The PDK used here is ASAP7 with modified .lib files: the timing, capacitance and power values were changed, while the .lef, .gds and wire RC files are unchanged. All results below are for the modified .lib, and differ from what the original PDK gives.

## config.mk

```make
export PLATFORM = asap7
export DESIGN_NAME = ram_arbiter
export DESIGN_NICKNAME = d
export VERILOG_FILES = /design/src/rtl/ram_arbiter.sv
export SDC_FILE = /design/constraint.sdc
export NUM_CORES = 1
export LEC_CHECK = 0
export BC_NLDM_LIB_FILES = /design/modified/asap7sc7p5t_AO_RVT_FF_nldm_211120.lib /design/modified/asap7sc7p5t_INVBUF_RVT_FF_nldm_220122.lib /design/modified/asap7sc7p5t_OA_RVT_FF_nldm_211120.lib /design/modified/asap7sc7p5t_SIMPLE_RVT_FF_nldm_211120.lib /design/modified/asap7sc7p5t_SEQ_RVT_FF_nldm_220123.lib
export BUFFER_PORTS_ARGS = -buffer_cell BUFx2_ASAP7_75t_R
export CAP_MARGIN = 20
export CORE_UTILIZATION = 30
export CORNER = BC
export CTS_CLUSTER_DIAMETER = 40
export DETAILED_ROUTE_END_ITERATION = 7
export PLACE_DENSITY = 0.54
export SKIP_LAST_GASP = 1
export SYNTH_ARGS = -nofsm -noshare
export SYNTH_HDL_FRONTEND = slang
export SYNTH_SLANG_ARGS = --single-unit
```

## constraint.sdc

```tcl
# times in ps, capacitances in fF
create_clock -name clk -period 130 [get_ports clk]
set_input_delay 26 -clock clk [delete_from_list [all_inputs] [get_ports clk]]
set_output_delay 26 -clock clk [all_outputs]
set_load 1 [all_outputs]
```

## src/rtl/ram_arbiter.sv

```systemverilog
// Two-port round-robin arbiter in front of a single-port RAM.
// Port 0 is the CPU, port 1 is DMA/debug. One transaction at a time:
// IDLE -> ACCESS -> (WAIT for reads) -> DONE -> IDLE.
//
// Handshake: rN_req is a level. It is sampled only in IDLE; on grant, the
// port's we/addr/wdata are latched and later changes to them are ignored.
// rN_ack is a single-cycle pulse in DONE. For reads, rN_rdata is valid at
// the ack and holds until that port's next completed read.
module ram_arbiter (
  input  logic        clk,
  input  logic        reset,
  input  logic        r0_req,
  input  logic        r0_we,
  input  logic [7:0]  r0_addr,
  input  logic [15:0] r0_wdata,
  output logic        r0_ack,
  output logic [15:0] r0_rdata,
  input  logic        r1_req,
  input  logic        r1_we,
  input  logic [7:0]  r1_addr,
  input  logic [15:0] r1_wdata,
  output logic        r1_ack,
  output logic [15:0] r1_rdata,
  output logic        ram_read,
  output logic        ram_write,
  output logic [7:0]  ram_addr,
  output logic [15:0] ram_data_in,
  input  logic [15:0] ram_data_out,
  output logic        busy
);

  typedef enum logic [1:0] {IDLE, ACCESS, WAIT, DONE} state_t;

  state_t      state;
  state_t      state_next;
  logic        last_grant;   // port served most recently; 1 after reset so port 0 wins the first tie
  logic        grant;        // winner if a grant happens this cycle
  logic        lat_port;     // port owning the current transaction
  logic        lat_we;       // direction of the current transaction
  logic        sel_we;
  logic [7:0]  sel_addr;
  logic [15:0] sel_wdata;
  logic        any_req;

  assign any_req = r0_req | r1_req;

  // Round-robin pick and mux of the winner's request fields
  always_comb begin
    grant = 1'b0;
    if (r0_req && r1_req) begin
      grant = ~last_grant;
    end else if (r1_req) begin
      grant = 1'b1;
    end
    sel_we    = grant ? r1_we    : r0_we;
    sel_addr  = grant ? r1_addr  : r0_addr;
    sel_wdata = grant ? r1_wdata : r0_wdata;
  end

  // Next-state logic
  always_comb begin
    state_next = state;
    case (state)
      IDLE:    if (any_req) state_next = ACCESS;
      ACCESS:  state_next = lat_we ? DONE : WAIT;
      WAIT:    state_next = DONE;
      DONE:    state_next = IDLE;
      default: state_next = IDLE;
    endcase
  end

  // Strobes, acks and busy decoded from state; forced low while reset is held
  always_comb begin
    ram_read  = 1'b0;
    ram_write = 1'b0;
    r0_ack    = 1'b0;
    r1_ack    = 1'b0;
    busy      = 1'b0;
    if (!reset) begin
      busy      = (state != IDLE);
      ram_write = (state == ACCESS) &&  lat_we;
      ram_read  = (state == ACCESS) && !lat_we;
      r0_ack    = (state == DONE)   && !lat_port;
      r1_ack    = (state == DONE)   &&  lat_port;
    end
  end

  // State register, request latch, RAM address/data and read-data capture.
  // ram_addr/ram_data_in double as the latched request fields, so they
  // naturally hold their last driven values outside ACCESS.
  always_ff @(posedge clk) begin
    if (reset) begin
      state       <= IDLE;
      last_grant  <= 1'b1;
      lat_port    <= 1'b0;
      lat_we      <= 1'b0;
      ram_addr    <= 8'h00;
      ram_data_in <= 16'h0000;
      r0_rdata    <= 16'h0000;
      r1_rdata    <= 16'h0000;
    end else begin
      state <= state_next;
      case (state)
        IDLE: begin
          if (any_req) begin
            lat_port <= grant;
            lat_we   <= sel_we;
            ram_addr <= sel_addr;
            if (sel_we) ram_data_in <= sel_wdata;
          end
        end
        WAIT: begin
          if (lat_port) r1_rdata <= ram_data_out;
          else          r0_rdata <= ram_data_out;
        end
        DONE: last_grant <= lat_port;
        default: ;
      endcase
    end
  end

endmodule

```

## asap7_excerpts/config.mk

```make
# Excerpt of asap7/config.mk
# The design's config.mk overrides what is set with ?=.
export DONT_USE_CELLS          = *x1p*_ASAP7* *xp*_ASAP7*
export DONT_USE_CELLS          += SDF* ICG*
export MIN_ROUTING_LAYER       ?= M2
export MIN_CLK_ROUTING_LAYER   ?= M4
export MAX_ROUTING_LAYER       ?= M7
```

## asap7_excerpts/tech.lef

```lef
# Excerpt of asap7/lef/asap7_tech_1x_201209.lef
LAYER M2
  TYPE ROUTING ;
  DIRECTION HORIZONTAL ;
  WIDTH 0.018 ;
  PITCH 0.045 0.036 ;
END M2
LAYER M3
  TYPE ROUTING ;
  DIRECTION VERTICAL ;
  PITCH 0.036 ;
  WIDTH 0.018 ;
END M3
LAYER M4
  TYPE ROUTING ;
  DIRECTION HORIZONTAL ;
  PITCH 0.048 ;
  WIDTH 0.024 ;
END M4
LAYER M5
  TYPE ROUTING ;
  DIRECTION VERTICAL ;
  PITCH 0.048 ;
  WIDTH 0.024 ;
END M5
LAYER M6
  TYPE ROUTING ;
  DIRECTION HORIZONTAL ;
  PITCH 0.064 ;
  WIDTH 0.032 ;
END M6
LAYER M7
  TYPE ROUTING ;
  DIRECTION VERTICAL ;
  PITCH 0.064 ;
  WIDTH 0.032 ;
  TYPE ROUTING ;
  DIRECTION VERTICAL ;
END M7
# Excerpt of asap7/lef/asap7sc7p5t_28_R_1x_220121a.lef
SITE asap7sc7p5t
  CLASS CORE ;
  SIZE 0.054 BY 0.270 ;
END asap7sc7p5t
```

## asap7_excerpts/setRC.tcl

```tcl
# Excerpt of asap7/setRC.tcl
# Resistance in kohm and capacitance in fF, per um of wire. Final timing uses extracted values instead.
set_layer_rc -layer M2 -resistance 4.62311E-02 -capacitance 1.84542E-01
set_layer_rc -layer M3 -resistance 3.63251E-02 -capacitance 1.53955E-01
set_layer_rc -layer M4 -resistance 2.03083E-02 -capacitance 1.89434E-01
set_layer_rc -layer M5 -resistance 1.93005E-02 -capacitance 1.71593E-01
set_layer_rc -layer M6 -resistance 1.18619E-02 -capacitance 1.76146E-01
set_layer_rc -layer M7 -resistance 1.25311E-02 -capacitance 1.47030E-01
set_wire_rc -signal -resistance 3.23151E-02 -capacitance 1.73323E-01
set_wire_rc -clock -resistance 5.13971E-02 -capacitance 1.44549E-01
```

## asap7_excerpts/modified/cells.lib

```liberty
/* Modified .lib (not the original ASAP7 values) */
/* An excerpt, not the whole library; the values are the modified ones that the flow read. It holds,
   for a selection of cell families, the type with the most total area after synthesis of run 1.
   Some cells of the worst setup path after layout of run 1 are included. Delay tables are given for
   some arcs of that path, cut to the rows and columns near its slews and loads. The other tables
   are samples, cut to their first index points. Units and nominal conditions, the same in each
   file, are given once. Everything else is left out. */
/* /design/modified/asap7sc7p5t_AO_RVT_FF_nldm_211120.lib (modified) */
library (asap7sc7p5t_AO_RVT_FF_nldm_211120) {
  delay_model : table_lookup;
  capacitive_load_unit (1,ff);
  leakage_power_unit : "1pW";
  time_unit : "1ps";
  voltage_unit : "1V";
  nom_voltage : 0.77;
  lu_table_template (delay_template_7x7_x1) {
    variable_1 : input_net_transition;
    variable_2 : total_output_net_capacitance;
  }
  power_lut_template (power_template_7x7_x1) {
    variable_1 : input_transition_time;
    variable_2 : total_output_net_capacitance;
  }
  cell (AO211x2_ASAP7_75t_R) {
    area : 0.23328;
    leakage_power () {
      value : 202.072;
    }
    pin (Y) {
      direction : output;
      function : "(A1 * A2) + (B) + (C)";
      timing () {
        related_pin : "A1";
        timing_sense : positive_unate;
        timing_type : combinational;
        cell_rise (delay_template_7x7_x1) {
          index_1 ("5, 10");
          index_2 ("1.44, 2.88, 5.76");
          values ( \
            "11.9853, 13.5578, 16.2116", \
            "12.7335, 14.3138, 16.9653" \
          );
        }
      }
      internal_power () {
        related_pin : "C";
        when : "(!A1 * !A2 * !B)";
        rise_power (power_template_7x7_x1) {
          index_1 ("5, 10");
          index_2 ("1.44, 2.88, 5.76");
          values ( \
            "0.186914, 0.196094, 0.207419", \
            "0.176093, 0.184602, 0.19591" \
          );
        }
      }
    }
    pin (A1) {
      direction : input;
      capacitance : 1.13891;
    }
    pin (A2) {
      direction : input;
      capacitance : 1.07922;
    }
    pin (B) {
      direction : input;
      capacitance : 1.03031;
    }
    pin (C) {
      direction : input;
      capacitance : 1.07623;
    }
  }
}
/* /design/modified/asap7sc7p5t_INVBUF_RVT_FF_nldm_220122.lib (modified) */
library (asap7sc7p5t_INVBUF_RVT_FF_nldm_211120) {
  lu_table_template (delay_template_7x7_x1) {
    variable_1 : input_net_transition;
    variable_2 : total_output_net_capacitance;
  }
  cell (BUFx2_ASAP7_75t_R) {
    area : 0.0729;
    leakage_power () {
      value : 83.4995;
    }
    pin (Y) {
      direction : output;
      function : "A";
    }
    pin (A) {
      direction : input;
      capacitance : 0.767466;
    }
  }
  cell (BUFx6f_ASAP7_75t_R) {
    area : 0.1458;
    pin (Y) {
      direction : output;
      function : "A";
      timing () {
        related_pin : "A";
        timing_sense : positive_unate;
        timing_type : combinational;
        cell_rise (delay_template_7x7_x1) {
          index_1 ("10, 20");
          index_2 ("5.76, 11.52, 23.04");
          values ( \
            "9.5339, 11.4558, 15.0152", \
            "11.2201, 13.1503, 16.7313" \
          );
        }
      }
    }
    pin (A) {
      direction : input;
      capacitance : 1.7731;
    }
  }
  cell (INVx1_ASAP7_75t_R) {
    area : 0.04374;
    leakage_power () {
      value : 60.34;
    }
    pin (Y) {
      direction : output;
      function : "!A";
      timing () {
        related_pin : "A";
        timing_sense : negative_unate;
        timing_type : combinational;
        cell_rise (delay_template_7x7_x1) {
          index_1 ("5, 10, 20");
          index_2 ("0.72, 1.44");
          values ( \
            "3.65512, 5.04493", \
            "4.69528, 6.22841", \
            "6.1673, 8.20377" \
          );
        }
      }
    }
    pin (A) {
      direction : input;
      capacitance : 0.717902;
    }
  }
}
/* /design/modified/asap7sc7p5t_OA_RVT_FF_nldm_211120.lib (modified) */
library (asap7sc7p5t_OA_RVT_FF_nldm_211120) {
  lu_table_template (delay_template_7x7_x1) {
    variable_1 : input_net_transition;
    variable_2 : total_output_net_capacitance;
  }
  power_lut_template (power_template_7x7_x1) {
    variable_1 : input_transition_time;
    variable_2 : total_output_net_capacitance;
  }
  cell (OA211x2_ASAP7_75t_R) {
    area : 0.11664;
    leakage_power () {
      value : 97.7843;
    }
    pin (Y) {
      direction : output;
      function : "(A1 * B * C) + (A2 * B * C)";
      timing () {
        related_pin : "A1";
        timing_sense : positive_unate;
        timing_type : combinational;
        cell_rise (delay_template_7x7_x1) {
          index_1 ("5, 10, 20");
          index_2 ("1.44, 2.88, 5.76");
          values ( \
            "10.2603, 11.7891, 14.314", \
            "11.0127, 12.4908, 15.0279", \
            "12.4614, 13.9754, 16.5029" \
          );
        }
      }
      internal_power () {
        related_pin : "C";
        when : "(!A1 * A2 * B)";
        rise_power (power_template_7x7_x1) {
          index_1 ("5, 10");
          index_2 ("1.44, 2.88");
          values ( \
            "0.222521, 0.228338", \
            "0.220458, 0.226078" \
          );
        }
      }
    }
    pin (A1) {
      direction : input;
      capacitance : 0.784691;
    }
    pin (A2) {
      direction : input;
      capacitance : 0.827108;
    }
    pin (B) {
      direction : input;
      capacitance : 0.633675;
    }
    pin (C) {
      direction : input;
      capacitance : 0.648528;
    }
  }
}
/* /design/modified/asap7sc7p5t_SIMPLE_RVT_FF_nldm_211120.lib (modified) */
library (asap7sc7p5t_SIMPLE_RVT_FF_nldm_250407) {
  lu_table_template (delay_template_7x7) {
    variable_1 : input_net_transition;
    variable_2 : total_output_net_capacitance;
  }
  cell (AND3x1_ASAP7_75t_R) {
    area : 0.08748;
    cell_leakage_power : 96.0786;
    leakage_power () {
      value : 96.0786;
    }
    pin (Y) {
      direction : output;
      function : "(A * B * C)";
      timing () {
        related_pin : "A";
        timing_sense : positive_unate;
        timing_type : combinational;
        cell_rise (delay_template_7x7) {
          index_1 ("5, 10");
          index_2 ("0.72, 1.44, 2.88");
          values ( \
            "13.9499, 16.2171, 20.0886", \
            "15.062, 17.3167, 21.1821" \
          );
        }
      }
    }
    pin (A) {
      direction : input;
      capacitance : 0.764387;
    }
    pin (B) {
      direction : input;
      capacitance : 0.716563;
    }
    pin (C) {
      direction : input;
      capacitance : 0.755138;
    }
  }
  cell (NAND2x1_ASAP7_75t_R) {
    area : 0.08748;
    cell_leakage_power : 78.1344;
    leakage_power () {
      value : 78.1344;
    }
    pin (Y) {
      direction : output;
      function : "(!A) + (!B)";
      timing () {
        related_pin : "A";
        timing_sense : negative_unate;
        timing_type : combinational;
        cell_rise (delay_template_7x7) {
          index_1 ("5, 10");
          index_2 ("0.72, 1.44, 2.88");
          values ( \
            "5.04071, 6.34218, 8.87204", \
            "6.10609, 7.41533, 9.96242" \
          );
        }
      }
    }
    pin (A) {
      direction : input;
      capacitance : 1.20846;
    }
    pin (B) {
      direction : input;
      capacitance : 1.21022;
    }
  }
  cell (NOR2x1_ASAP7_75t_R) {
    area : 0.08748;
    cell_leakage_power : 64.6808;
    leakage_power () {
      value : 64.6808;
    }
    pin (Y) {
      direction : output;
      function : "(!A * !B)";
      timing () {
        related_pin : "A";
        timing_sense : negative_unate;
        timing_type : combinational;
        cell_rise (delay_template_7x7) {
          index_1 ("5, 10, 20");
          index_2 ("0.72, 1.44");
          values ( \
            "5.90341, 7.54702", \
            "6.96379, 8.65986", \
            "8.3299, 10.3521" \
          );
        }
      }
    }
    pin (A) {
      direction : input;
      capacitance : 1.27464;
    }
    pin (B) {
      direction : input;
      capacitance : 1.2919;
    }
  }
  cell (OR3x1_ASAP7_75t_R) {
    area : 0.08748;
    cell_leakage_power : 131.78;
    leakage_power () {
      value : 131.78;
    }
    pin (Y) {
      direction : output;
      function : "(A) + (B) + (C)";
    }
    pin (A) {
      direction : input;
      capacitance : 0.719065;
    }
    pin (B) {
      direction : input;
      capacitance : 0.674506;
    }
    pin (C) {
      direction : input;
      capacitance : 0.710895;
    }
  }
  cell (OR4x1_ASAP7_75t_R) {
    area : 0.10206;
    pin (Y) {
      direction : output;
      function : "(A) + (B) + (C) + (D)";
      timing () {
        related_pin : "C";
        timing_sense : positive_unate;
        timing_type : combinational;
        cell_fall (delay_template_7x7) {
          index_1 ("5, 10");
          index_2 ("0.72, 1.44");
          values ( \
            "20.7591, 23.1515", \
            "21.5007, 23.882" \
          );
        }
      }
    }
    pin (A) {
      direction : input;
      capacitance : 0.722623;
    }
    pin (B) {
      direction : input;
      capacitance : 0.67501;
    }
    pin (C) {
      direction : input;
      capacitance : 0.673567;
    }
    pin (D) {
      direction : input;
      capacitance : 0.693487;
    }
  }
}
/* /design/modified/asap7sc7p5t_SEQ_RVT_FF_nldm_220123.lib (modified) */
library (asap7sc7p5t_SEQ_RVT_FF_nldm_220123) {
  lu_table_template (delay_template_7x7) {
    variable_1 : input_net_transition;
    variable_2 : total_output_net_capacitance;
  }
  power_lut_template (passive_power_template_7x1) {
    variable_1 : input_transition_time;
  }
  cell (DFFHQNx1_ASAP7_75t_R) {
    area : 0.2916;
    leakage_power () {
      value : 262.215;
    }
    pin (QN) {
      direction : output;
      function : "IQN";
    }
    pin (CLK) {
      direction : input;
      capacitance : 0.589871;
      internal_power () {
        when : "(!D * !QN)";
        fall_power (passive_power_template_7x1) {
          index_1 ("5, 10, 20");
          values ( \
            "0.649645, 0.644401, 0.639734" \
          );
        }
      }
    }
    pin (D) {
      direction : input;
      capacitance : 0.702125;
    }
    ff (IQN,IQNN) {
      clocked_on : "CLK";
      next_state : "!D";
    }
  }
  cell (DFFHQNx2_ASAP7_75t_R) {
    area : 0.30618;
    pin (QN) {
      direction : output;
      function : "IQN";
      timing () {
        related_pin : "CLK";
        timing_sense : non_unate;
        timing_type : rising_edge;
        cell_rise (delay_template_7x7) {
          index_1 ("5, 10, 20");
          index_2 ("2.88, 5.76");
          values ( \
            "25.0715, 28.6339", \
            "25.979, 29.5544", \
            "27.4796, 31.0406" \
          );
        }
      }
    }
    pin (CLK) {
      direction : input;
      capacitance : 0.589814;
    }
    pin (D) {
      direction : input;
      capacitance : 0.702355;
    }
    ff (IQN,IQNN) {
      clocked_on : "CLK";
      next_state : "!D";
    }
  }
}
```

The following results are with the modified .lib, not the original.
### After elaboration in Yosys (flattened, before gate mapping)

Index checks and enable logic that the tools add are counted.

* register bits: 61
* latch bits: 0
* memory bits (writable): 0
* bits in read-only memories: 0
* bits of input ports: 70
* output and inout port bits: 61
* logic and storage cells: 41
* memories kept: 0

* add/subtract/negate cells: 0
* multiply operators: 0
* divide/modulo/power cells: 0
* magnitude comparators: 0
* equality and inequality tests: 4
* shift operators: 0
* multiplexer cells: 13
* bitwise gates (word level): 3
* reductions and logical operators: 13

Operators with widths (count)
* $mux W16: 1
* $mux W1: 9
* $mux W8: 1
* $pmux W2 S4: 1
* $reduce_and A2 Y1: 3
* $logic_and A1 B1 Y1: 5
* $eq A2 B2 Y1 const B: 2
* $reduce_and A3 Y1: 1
* $eq A2 B1 Y1 const B: 1
* $logic_not A1 Y1: 2
* $logic_not A2 Y1: 1
* $mux W2: 1
* $ne A2 B2 Y1 const B: 1
* $not A1 Y1: 2
* $reduce_bool A2 Y1: 1
* $or A1 B1 Y1: 1

### Longest topological paths before layout

Gate-level depths: netlist of run 1.

* depth in word-level cells: 4
* mapped depth: 7

### Worst setup path after synthesis of run 1

OpenSTA, ideal clock, no wires.

* path kind: register to register
* start: reg state[0]
* end: reg ram_data_in[5]
* library setup time: 8.6 ps
* data arrival time: 110.2 ps
* setup slack: 11.2 ps
* stages on the path, launching flop included: 8
* path buffers: 3
* clock period less this slack: 118.8 ps
* cells stage by stage: DFFHQNx1 BUFx6f AND2x4 AND3x1 BUFx6f BUFx8 AO211x2 OA211x2

* word-level cells in the longest chain between the ends: 2

Ends and longest elaborated chain
* from (decl): line 34 `state_t state;`
* from (signal assigned): line 102 `state <= state_next;`
* $logic_not A2 Y1: line 103 `case (state)`
* $reduce_and A3 Y1 (no source line)
* to (signal assigned): line 109 `if (sel_we) ram_data_in <= sel_wdata;`
* to (decl): line 27 `output logic [15:0] ram_data_in,`

No other way between the ends.
A chain may end at the register's enable or synchronous reset.

### Worst setup path after layout of run 1

* start: reg state[1]
* end: out ram_write

* word-level cells in the longest chain between the ends: 3

Ends and longest elaborated chain
* $eq A2 B1 Y1: line 81 `ram_write = (state == ACCESS) && lat_we;`
* $logic_and A1 B1 Y1: line 81
* $mux W1: line 79 `if (!reset) begin`
* to (decl): line 25 `output logic ram_write,`

No other way between the ends.

### Cells and area after synthesis of run 1, for the excerpt's cell types

Instances and area
* DFFHQNx1: count 61, area of all instances 17.788 µm²
* OA211x2: count 82, area of all instances 9.564 µm²
* AO211x2: count 16, area of all instances 3.732 µm²
* NAND2x1: count 42, area of all instances 3.674 µm²
* INVx1: count 66, area of all instances 2.887 µm²
* BUFx2: count 27, area of all instances 1.968 µm²
* BUFx6f: count 3, area of all instances 0.437 µm²
* OR3x1: count 4, area of all instances 0.350 µm²
* OR4x1: count 3, area of all instances 0.306 µm²
* AND3x1: count 3, area of all instances 0.262 µm²
* NOR2x1: count 1, area of all instances 0.087 µm²
* other types (9): count 37, area of all instances 3.558 µm²
* total: count 345, area of all instances 44.615 µm²

### Slew, load and delay along the final worst setup path of run 1

Extracted parasitics: loads include the wires, and delays are computed at the effective capacitance, not at the whole load.

* path kind: register to output
* launch clock arrival: 30.0 ps

Arc by arc
* DFFHQNx2: arc CLK->QN, transitions rise->rise, input wire delay 0.0 ps, input slew 9.5 ps, fanout 2, output load 2.90 fF, arc delay 25.8 ps
* BUFx6f: arc A->Y, transitions rise->rise, input wire delay 0.2 ps, input slew 11.8 ps, fanout 6, output load 6.28 fF, arc delay 9.7 ps
* INVx3: arc A->Y, transitions rise->fall, input wire delay 0.9 ps, input slew 7.3 ps, fanout 2, output load 1.73 fF, arc delay 3.3 ps
* OR4x1: arc C->Y, transitions fall->fall, input wire delay 0.1 ps, input slew 3.7 ps, fanout 1, output load 0.77 fF, arc delay 20.7 ps
* INVx1: arc A->Y, transitions fall->rise, input wire delay 0.1 ps, input slew 8.3 ps, fanout 1, output load 1.00 fF, arc delay 4.9 ps
* BUFx3: arc A->Y, transitions rise->rise, input wire delay 0.1 ps, input slew 6.1 ps, fanout 1, output load 1.17 fF, arc delay 7.6 ps

* data arrival time: 103.5 ps
* required time: 104.0 ps
* setup slack: 0.5 ps

The following results are with the modified .lib, not the original.
==> impl_metrics.csv, run 1 <==
group,metric,value,unit
setup_path,r2r_start,"state[1]$_SDFFE_PP0P_",
setup_path,crit_chain,"BUFx6f, INVx3, OR4x1, INVx1, BUFx3",
cts,cts_inserted_buffers,9,
sta,fin_crit_sh,99.6,%
job,drv_cap,0,
sta,rsz0062_at_grt,"yes",
layout,fin_area,58.3,um^2
floorplan,fp.coreArea,144,um^2
sta,finClkSkew,2.02,ps
floorplan,initial_core_util,30.9,%
sta,setup_violations,0,
grt,grt_overflow,0,
setup_path,cp_max_fo,6,
setup_path,slowest_delay,26,ps
routing,vias,3567,
cts,clock_latency,31,ps
sta,maxSlewHeadroom,76.7,%
synth,yosys.cell_types.count,20,
floorplan,io_pins,131,
layout,final_cells,572,
synth,ys_warn_count,1,
synth,yosysTopAreaCell,"DFFHQNx1",
setup_path,r2r-end,"ram_data_in[6]$_SDFFE_PP0P_",
layout,fin_nets,550,
power,leakagePower,45.3,nW
hold_path,worstHoldStart,"ram_data_out[7]",
routing,vias_per_cell,6.24,
cts,cts_sinks,61,
synth,syn-instance-count,345,
power,swShare,31.7,%
hold_path,hold_path_class,"input pin to flip-flop",
setup_path,crit_required,104,ps
setup_path,worst_setup_path_start_kind,"flip-flop",
sta,hold_viol,0,
routing,drt-pass1-iter-count,4,
cts,clk_pin_slew,11,ps
routing,drt_iter0_drc,62,
power,seq_power_share,42.4,%
layout,drive_above_1_share,56.2,%
synth,ys_ff_latch,61,
synth,yosysSeqAreaShare,39.9,%
cts,tritoncts,"built",
sta,setup_tns,0,ps
synth,syn_nets,415,
routing,wirelength,1050,um
sta,worst_pin_slew,74.7,ps
synth,avgSynthCellArea,0.129,um^2
layout,area_delta_synth_final,30.7,%
setup_path,end_kind,"primary output",
power,internal-power,1.22,mW
setup_path,critPathArrivalTime,103,ps
power,power_switching,0.566,mW
layout,diodes,0,
hold_path,whs_endpoint,"r0_rdata[7]$_SDFFE_PP0P_",
grt,grt_use_total,6.53,%
placed_design,dp_hpwl,791,um
routing,detail-route-antenna-nets,0,
placed_design,gp_congestion,0.550,
sta,layout_setup_ws,0.509,ps
floorplan,fp.dieArea,201,um^2
setup_path,critPathLaunch,"state[1]$_SDFFE_PP0P_",
floorplan,die_x,14.2,um
placed_design,place_area,56.1,um^2
floorplan,std_cell_rows,44,
status,status,"complete, no violations",
power,clkPwrFrac,28.7,%
placed_design,portBuffers,130,
grt,grt_pass1_wl,1660,um
sta,min_period,129,ps
placed_design,dp_slack,12.1,ps
layout,fill_cells,737,
cts,htreeDepth,3,
power,vdd_ir_drop_max,6.42,mV
sta,fmax,7720,MHz
setup_path,reg2reg_slack,6,ps
sta,finalMaxSlewViolations,0,
floorplan,dieHeight,14.2,um
routing,drc,0,
synth,synth_top_area_share,39.9,%
cts,root_buffer,"BUFx4",
routing,detail_route.wl_per_cell,1.83,um
grt,grt_pass1_vias,3467,
sta,whs,7.44,ps
grt,grt_start_max_net_pins,59,
placed_design,placedCellCount,550,
setup_path,r2r.worst_path.cells,7,
power,comb_power_share,28.9,%
synth,netlist_area,44.6,um^2
power,power.density,30600,mW/mm^2
setup_path,cp_slowest_cell,"DFFHQNx2",
hold_path,hold_depth,2,
cts,cts.path.max_buffers,2,
setup_path,critical_path_class,"flip-flop to primary output",
synth,yosys-top-cells-area,"DFFHQNx1 40%, OA211x2 21%, AO211x2 8.4%",
-- flip-flops by register name, indices dropped and copies added, names as in the netlist --
register / cells
last_grant: 1
lat_port: 1
lat_we: 1
r0_rdata: 16
r1_rdata: 16
ram_addr: 8
ram_data_in: 16
state: 2
-- through the flow --
| stage | util, % | power [mW] |
|---|---|---|
| final | 40.4 | 1.79 |
| after global routing | 40.4 | 1.85 |
| after CTS | 40.2 | 1.79 |
| after detailed placement | 38.8 | 1.27 |
| after global placement | 38.8 | 1.27 |
| after floorplan | - | 1.13 |
-- layout make-up --
type                       count  area [um^2]  area share [%]
inverter                      66         2.92            5.00
multi-input combinational    186         21.3            36.6
sequential                    61         17.8            30.5
clock buffer                  11         1.27            2.18
tap                           88         2.57            4.40
timing repair buffer         156         12.2            21.0
clock inverter                 4        0.204           0.350
-- cell usage after synthesis (all sizes together) --
cell type,number
OA211,82
INV,66
DFFHQN,61
NAND2,42
BUF,32
AO21,26
AO211,16
OR3,4
AND3,3
OAI21,3
OR4,3
AND2,2
AOI21,2
AND4,1
NOR2,1
OA21,1
-- placed cells by master, fill, tap and decap left out, types with 4 or more instances in the layout --
cell type,netlist,routed
INVx1,66,68
NAND2x1,42,42
AO211x2,16,16
BUFx4,0,9
OA211x2,82,82
BUFx2,27,129
DFFHQNx1,61,60
AO21x1,26,26
BUFx3,1,19
BUFx6f,3,8
OR3x1,4,4
-- cell families (layout without fill, tap and decap cells) --
family | Yosys count | after routing | share of synthesized area [%]
simple gates | 56 | 56 | 11.2
buf+inv | 98 | 237 | 12.5
compound gates | 130 | 130 | 36.4
flops | 61 | 61 | 39.9
-- power by group through the flow --
stage / sequential, mW / combinational, mW / clock, mW
2_1_floorplan: 0.769 / 0.360 / 0
3_3_place_gp: 0.776 / 0.498 / 0
3_5_place_dp: 0.776 / 0.498 / 0
4_1_cts: 0.757 / 0.512 / 0.523
5_1_grt: 0.760 / 0.541 / 0.547
6_report: 0.757 / 0.516 / 0.513
-- how the worst max path moves through the flow --
stage,endpoint,slack (ps),cells past startpoint
3_3_place_gp,ram_data_in[8]$_SDFFE_PP0P_,12,6
4_1_cts,busy,-0.9,4
6_report,ram_write,0.5,5
5_1_grt,ram_write,-3,5
3_5_place_dp,ram_data_in[9]$_SDFFE_PP0P_,12,6
2_1_floorplan,ram_data_in[5]$_SDFFE_PP0P_,11,7
-- worst max-delay path: cells and delay by family (launching register included) --
family | cells | cell delay, ps
buffers and inverters | 4 | 25
flip-flops | 1 | 26
AND/OR/NAND/NOR | 1 | 21
-- per-layer routing --
layer,GRT usage [%],part of all wire [%],wire [um]
M2,14.3,42,438
M3,10.8,40,419
M4,4.55,14,143
M5,2.74,4.6,48
M6,0,0,0
M7,0,0,0
-- what timing repair did --
item | in CTS | in global routing
pin swaps | 1 | 2
endpoints found under the hold margin | 0 | 0
setup buffers | 4 | 3
resized for setup | 3 | 4
hold buffers | 0 | 0
endpoints found under the setup margin | 4 | 4
Power figures use the tool's default switching activity.
==> run 2, diff against run 1 <==
==> constraint.sdc (replaced) <==
# times in ps, capacitances in fF
create_clock -name clk -period 130 [get_ports clk]
set_input_delay 6.5 -clock clk [delete_from_list [all_inputs] [get_ports clk]]
set_output_delay 6.5 -clock clk [all_outputs]
set_load 1 [all_outputs]
The following results are with the modified .lib, not the original.
==> run 2 against run 1 <==
Register-to-register slack better by 2 ps. Via count up 7.9%. Non-clock buffer count up 55. Die area unchanged. Fmax up 5.9%. Critical path type is now flip-flop to flip-flop.
==> impl_metrics.csv, run 2 (synthesis gave the netlist of run 1 again) <==
group,metric,value,unit
layout,area_delta_synth_final,39.6,%
grt,grt_use_total,6.91,%
hold_path,hold_path_class,"input pin to flip-flop",
setup_path,endpoint,"lat_we$_SDFFE_PP0P_",
setup_path,critical_path_class,"flip-flop to flip-flop",
routing,vias,3850,
floorplan,fp.dieArea,201,um^2
layout,top_regs,"r0_rdata x16, r1_rdata x16, ram_data_in x16",
floorplan,std_cell_rows,44,
routing,detail_route.wl_per_cell,1.78,um
sta,maxSlewHeadroom,77.2,%
routing,drc,0,
cts,cts_inserted_buffers,9,
layout,final_cell_mix,"193 x BUFx2, 82 x OA211x2, 68 x INVx1",
layout,drive_above_1_share,60.4,%
job,drv_cap,0,
sta,finClkSkew,1.91,ps
setup_path,r2r-end,"lat_we$_SDFFE_PP0P_",
setup_path,critPathLaunch,"state[1]$_SDFFE_PP0P_",
routing,vias_per_cell,6.13,
sta,worst_pin_slew,72.9,ps
sta,whs,1.79,ps
setup_path,critPathArrivalTime,150,ps
floorplan,die_x,14.2,um
setup_path,cp.depth,7,
cts,root_buffer,"BUFx4",
layout,multiInputGateArea,21.3,um^2
sta,rsz0062_at_grt,"no",
power,power.density,30500,mW/mm^2
cts,clock_latency,31,ps
setup_path,crit_family,"simple AND/OR/NAND/NOR gates",
setup_path,crit_required,158,ps
floorplan,fp.coreArea,144,um^2
cts,cts_resized,0,
setup_path,crit_top_cell,"AOI21x1",
sta,finalMaxSlewViolations,0,
layout,fill_cells,746,
placed_design,dp_hpwl,796,um
placed_design,gp_congestion,0.547,
setup_path,cp_max_fo,17,
sta,min_period,122,ps
routing,drt_iter0_drc,74,
grt,grt_start_max_net_pins,33,
setup_path,crit_chain,"AND2x4, AND3x1, BUFx6f, AOI21x1, BUFx3, AOI21x1, BUFx2",
status,status,"complete, no violations",
floorplan,dieHeight,14.2,um
placed_design,place_area,55.9,um^2
sta,hold_viol,0,
grt,grt_pass1_wl,1760,um
setup_path,r2r_start,"state[1]$_SDFFE_PP0P_",
layout,final_cells,628,
cts,cts_sinks,61,
grt,grt_overflow,0,
placed_design,dp_slack,13.9,ps
routing,detail-route-antenna-nets,0,
layout,fin_area,62.3,um^2
sta,layout_setup_ws,7.72,ps
layout,register_area,17.8,um^2
floorplan,io_pins,131,
cts,htreeDepth,3,
setup_path,slowest_delay,29,ps
routing,wirelength,1120,um
layout,final_common_cell,"BUFx2",
setup_path,r2r.worst_path.cells,7,
setup_path,end_kind,"flip-flop",
layout,diodes,0,
power,vdd_ir_drop_max,7.75,mV
cts,hold_buffers,62,
cts,cts.path.max_buffers,2,
sta,setup_violations,0,
power,leakagePower,47.3,nW
setup_path,worst_setup_path_start_kind,"flip-flop",
setup_path,worst-path-buf-inv,3,
placed_design,placedCellCount,549,
floorplan,initial_core_util,30.9,%
grt,grt_pass1_vias,3704,
power,finalPower,1.90,mW
cts,postCtsSetupBuffers,0,
routing,drt-pass1-iter-count,4,
placed_design,portBuffers,130,
sta,setup_tns,0,ps
sta,fmax,8180,MHz
sta,fin_crit_sh,94.1,%
cts,clk_pin_slew,13,ps
setup_path,reg2reg_slack,8,ps
setup_path,cp_slowest_cell,"DFFHQNx1",
cts,tritoncts,"built",
layout,post-route-util,43.2,%
layout,fin_nets,605,
-- run 2: how the worst min path moves through the flow --
stage                 from  cells after the start  slack (ps)                     endpoint
4_1_cts         r0_addr[3]                      4         0.1     ram_addr[3]$_SDFFE_PP0P_
3_5_place_dp         reset                      2          17          lat_we$_SDFFE_PP0P_
3_3_place_gp         reset                      2          18          lat_we$_SDFFE_PP0P_
6_report        r0_addr[6]                      4           2     ram_addr[6]$_SDFFE_PP0P_
2_1_floorplan        reset                      1           3          lat_we$_SDFFE_PP0P_
5_1_grt        r0_wdata[2]                      4         0.5  ram_data_in[2]$_SDFFE_PP0P_
-- run 2: metal layers --
layer	routed length, um	track usage [%]
M7	0	0
M6	0	0
M5	52	2.76
M4	156	4.35
M3	475	12.1
M2	432	15.0
-- run 2: final cells by class --
class                      instances  area share [%]
multi-input combinational        186            34.2
sequential                        61            28.6
timing repair buffer             211            25.7
inverter                          66            4.63
tap                               88            4.12
clock buffer                      10            2.18
clock inverter                     6           0.679
-- run 2: power by group --
| part | leakage (nW) | internal [mW] | total [mW] | switching (mW) |
|---|---|---|---|---|
| Combinational | 28.5 | 0.285 | 0.540 | 0.255 |
| Clock | 1.61 | 0.284 | 0.601 | 0.318 |
| Sequential | 17.2 | 0.715 | 0.756 | 0.0409 |
| Total | 47.3 | 1.28 | 1.90 | 0.613 |
-- run 2: tightest hold or removal path, cell delays in order --
cell	delay (ps)
BUFx2	7
BUFx2	8
AO21x1	8
OA211x2	11
==> run 3, diff against run 2 <==
GPL_TIMING_DRIVEN = 0   (was not set)
The following results are with the modified .lib, not the original.
==> run 3 against run 2 <==
Register-to-register slack worse by 3 ps. Sequential share of layout area fell by 0.11 points. Cell area increased by 0.37%. Clock power decreased by 10%. Critical endpoint is now ram_data_in[11]$_SDFFE_PP0P_. Sequential cell count unchanged. Die area unchanged.
==> impl_metrics.csv, run 3 (synthesis gave the netlist of run 1 again) <==
group,metric,value,unit
status,status,"complete, no violations",
sta,maxSlewHeadroom,85.6,%
layout,final_common_cell,"BUFx2",
power,power_switching,0.579,mW
sta,fin_crit_sh,96.2,%
layout,final_cell_mix,"214 x BUFx2, 82 x OA211x2, 66 x INVx1",
job,drv_cap,0,
floorplan,std_cell_rows,44,
floorplan,io_pins,131,
cts,postCtsSetupBuffers,0,
setup_path,slowest_delay,23,ps
setup_path,critPathArrivalTime,153,ps
routing,drc,0,
floorplan,fp.dieArea,201,um^2
hold_path,hold_path_class,"input pin to flip-flop",
layout,diodes,0,
cts,cts_inserted_buffers,9,
cts,clock_latency,32,ps
setup_path,end_kind,"flip-flop",
sta,setup_violations,0,
cts,tritoncts,"built",
routing,vias,3904,
sta,hold_viol,0,
layout,drive_above_1_share,61.2,%
power,vdd_ir_drop_max,7.00,mV
setup_path,crit_top_cell,"BUFx6f",
power,swShare,31.4,%
setup_path,crit_family,"buffers and inverters",
floorplan,die_x,14.2,um
setup_path,critical_path_class,"flip-flop to flip-flop",
layout,final_cells,635,
setup_path,worst-path-buf-inv,3,
layout,fin_nets,615,
layout,top_regs,"r0_rdata x16, r1_rdata x16, ram_data_in x16",
sta,rsz0062_at_grt,"no",
power,internal-power,1.27,mW
sta,finalMaxSlewViolations,0,
setup_path,worst_setup_path_start_kind,"flip-flop",
sta,worst_pin_slew,46.0,ps
placed_design,dp_hpwl,893,um
sta,setup_tns,0,ps
setup_path,crit_chain,"BUFx6f, AND2x4, AND3x1, BUFx6f, AOI21x1, BUFx6f, OA211x2",
routing,wirelength,1190,um
setup_path,cp_slowest_cell,"DFFHQNx1",
routing,drt_iter0_drc,93,
grt,grt_pass1_wl,1850,um
cts,root_buffer,"BUFx4",
routing,detail_route.wl_per_cell,1.88,um
grt,grt_use_total,7.41,%
sta,fmax,7990,MHz
sta,finClkSkew,2.26,ps
floorplan,initial_core_util,30.9,%
cts,htreeDepth,3,
grt,grt_start_max_net_pins,11,
layout,area_delta_synth_final,40.1,%
cts,clk_pin_slew,10,ps
sta,min_period,125,ps
power,power.density,29500,mW/mm^2
floorplan,dieHeight,14.2,um
floorplan,fp.coreArea,144,um^2
routing,vias_per_cell,6.15,
power,clkPwrFrac,29.3,%
routing,drt-pass1-iter-count,4,
grt,grt_overflow,0,
grt,grt_pass1_vias,3801,
setup_path,crit_required,158,ps
layout,post-route-util,43.3,%
power,seq_power_share,40.9,%
cts,cts.path.max_buffers,2,
placed_design,gp_congestion,0.549,
sta,whs,2.50,ps
setup_path,cp_max_fo,10,
power,comb_power_share,29.8,%
power,leakagePower,46.7,nW
power,finalPower,1.85,mW
placed_design,portBuffers,129,
routing,detail-route-antenna-nets,0,
placed_design,placedCellCount,562,
cts,cts_sinks,61,
run 3: final timing paths:
kind / slack, ps / from / end / depth (start not counted)
max: 5 / state[0]$_SDFFE_PP0P_ / ram_data_in[11]$_SDFFE_PP0P_ / 7
min: 2 / r0_wdata[12] / ram_data_in[12]$_SDFFE_PP0P_ / 4
max reg2reg: 5 / state[0]$_SDFFE_PP0P_ / ram_data_in[11]$_SDFFE_PP0P_ / 7
min reg2reg: 32 / r1_rdata[11]$_SDFFE_PP0P_ / r1_rdata[11]$_SDFFE_PP0P_ / 2
run 3: metal layers:
layer  vias up  GRT usage, %  share of wire, %  wire length [um]
M2        2024          15.5                39               461
M6           0             0                 0                 0
M4          68          5.17                14               161
M7           -             0                 0                 0
M3         232          13.5                43               518
M5           0          2.38               4.0                48
M1        1580             -                 -                 -
run 3: power by group through the flow:
| stage | Clock [mW] | Sequential [mW] | Combinational, mW |
|---|---|---|---|
| 3_3_place_gp | 0 | 0.773 | 0.510 |
| 3_5_place_dp | 0 | 0.772 | 0.511 |
| 6_report | 0.541 | 0.755 | 0.550 |
| 2_1_floorplan | 0 | 0.769 | 0.360 |
| 5_1_grt | 0.573 | 0.758 | 0.578 |
| 4_1_cts | 0.550 | 0.755 | 0.553 |
run 3: area by class of cell:
class	instances	area, um^2
sequential	61	17.8
timing repair buffer	189	13.8
inverter	66	2.89
multi-input combinational	186	21.3
buffer	32	2.70
clock buffer	13	1.53
fill	774	81.8
tap	88	2.57
run 3: metrics by stage:
stage	instance area [um^2]	worst slack (ps)
3_3_place_gp	56.6	2.55
4_1_cts	62.3	3.75
6_report	62.5	4.88
2_1_floorplan	44.6	11.2
5_1_grt	62.5	1.91
3_5_place_dp	56.6	1.60
run 3: worst reg2reg max path, stage delays in order (launching register included):
cell      delay [ps]
DFFHQNx1          23
BUFx6f            11
AND2x4            16
AND3x1            20
BUFx6f            11
AOI21x1           14
BUFx6f            14
OA211x2           13
run 3: repair_timing:
| item | CTS | global route |
|---|---|---|
| setup endpoints to repair | 0 | 3 |
| hold buffers | 58 | 2 |
| endpoints found under the hold margin | 59 | 2 |
| gates resized for setup | 0 | 2 |
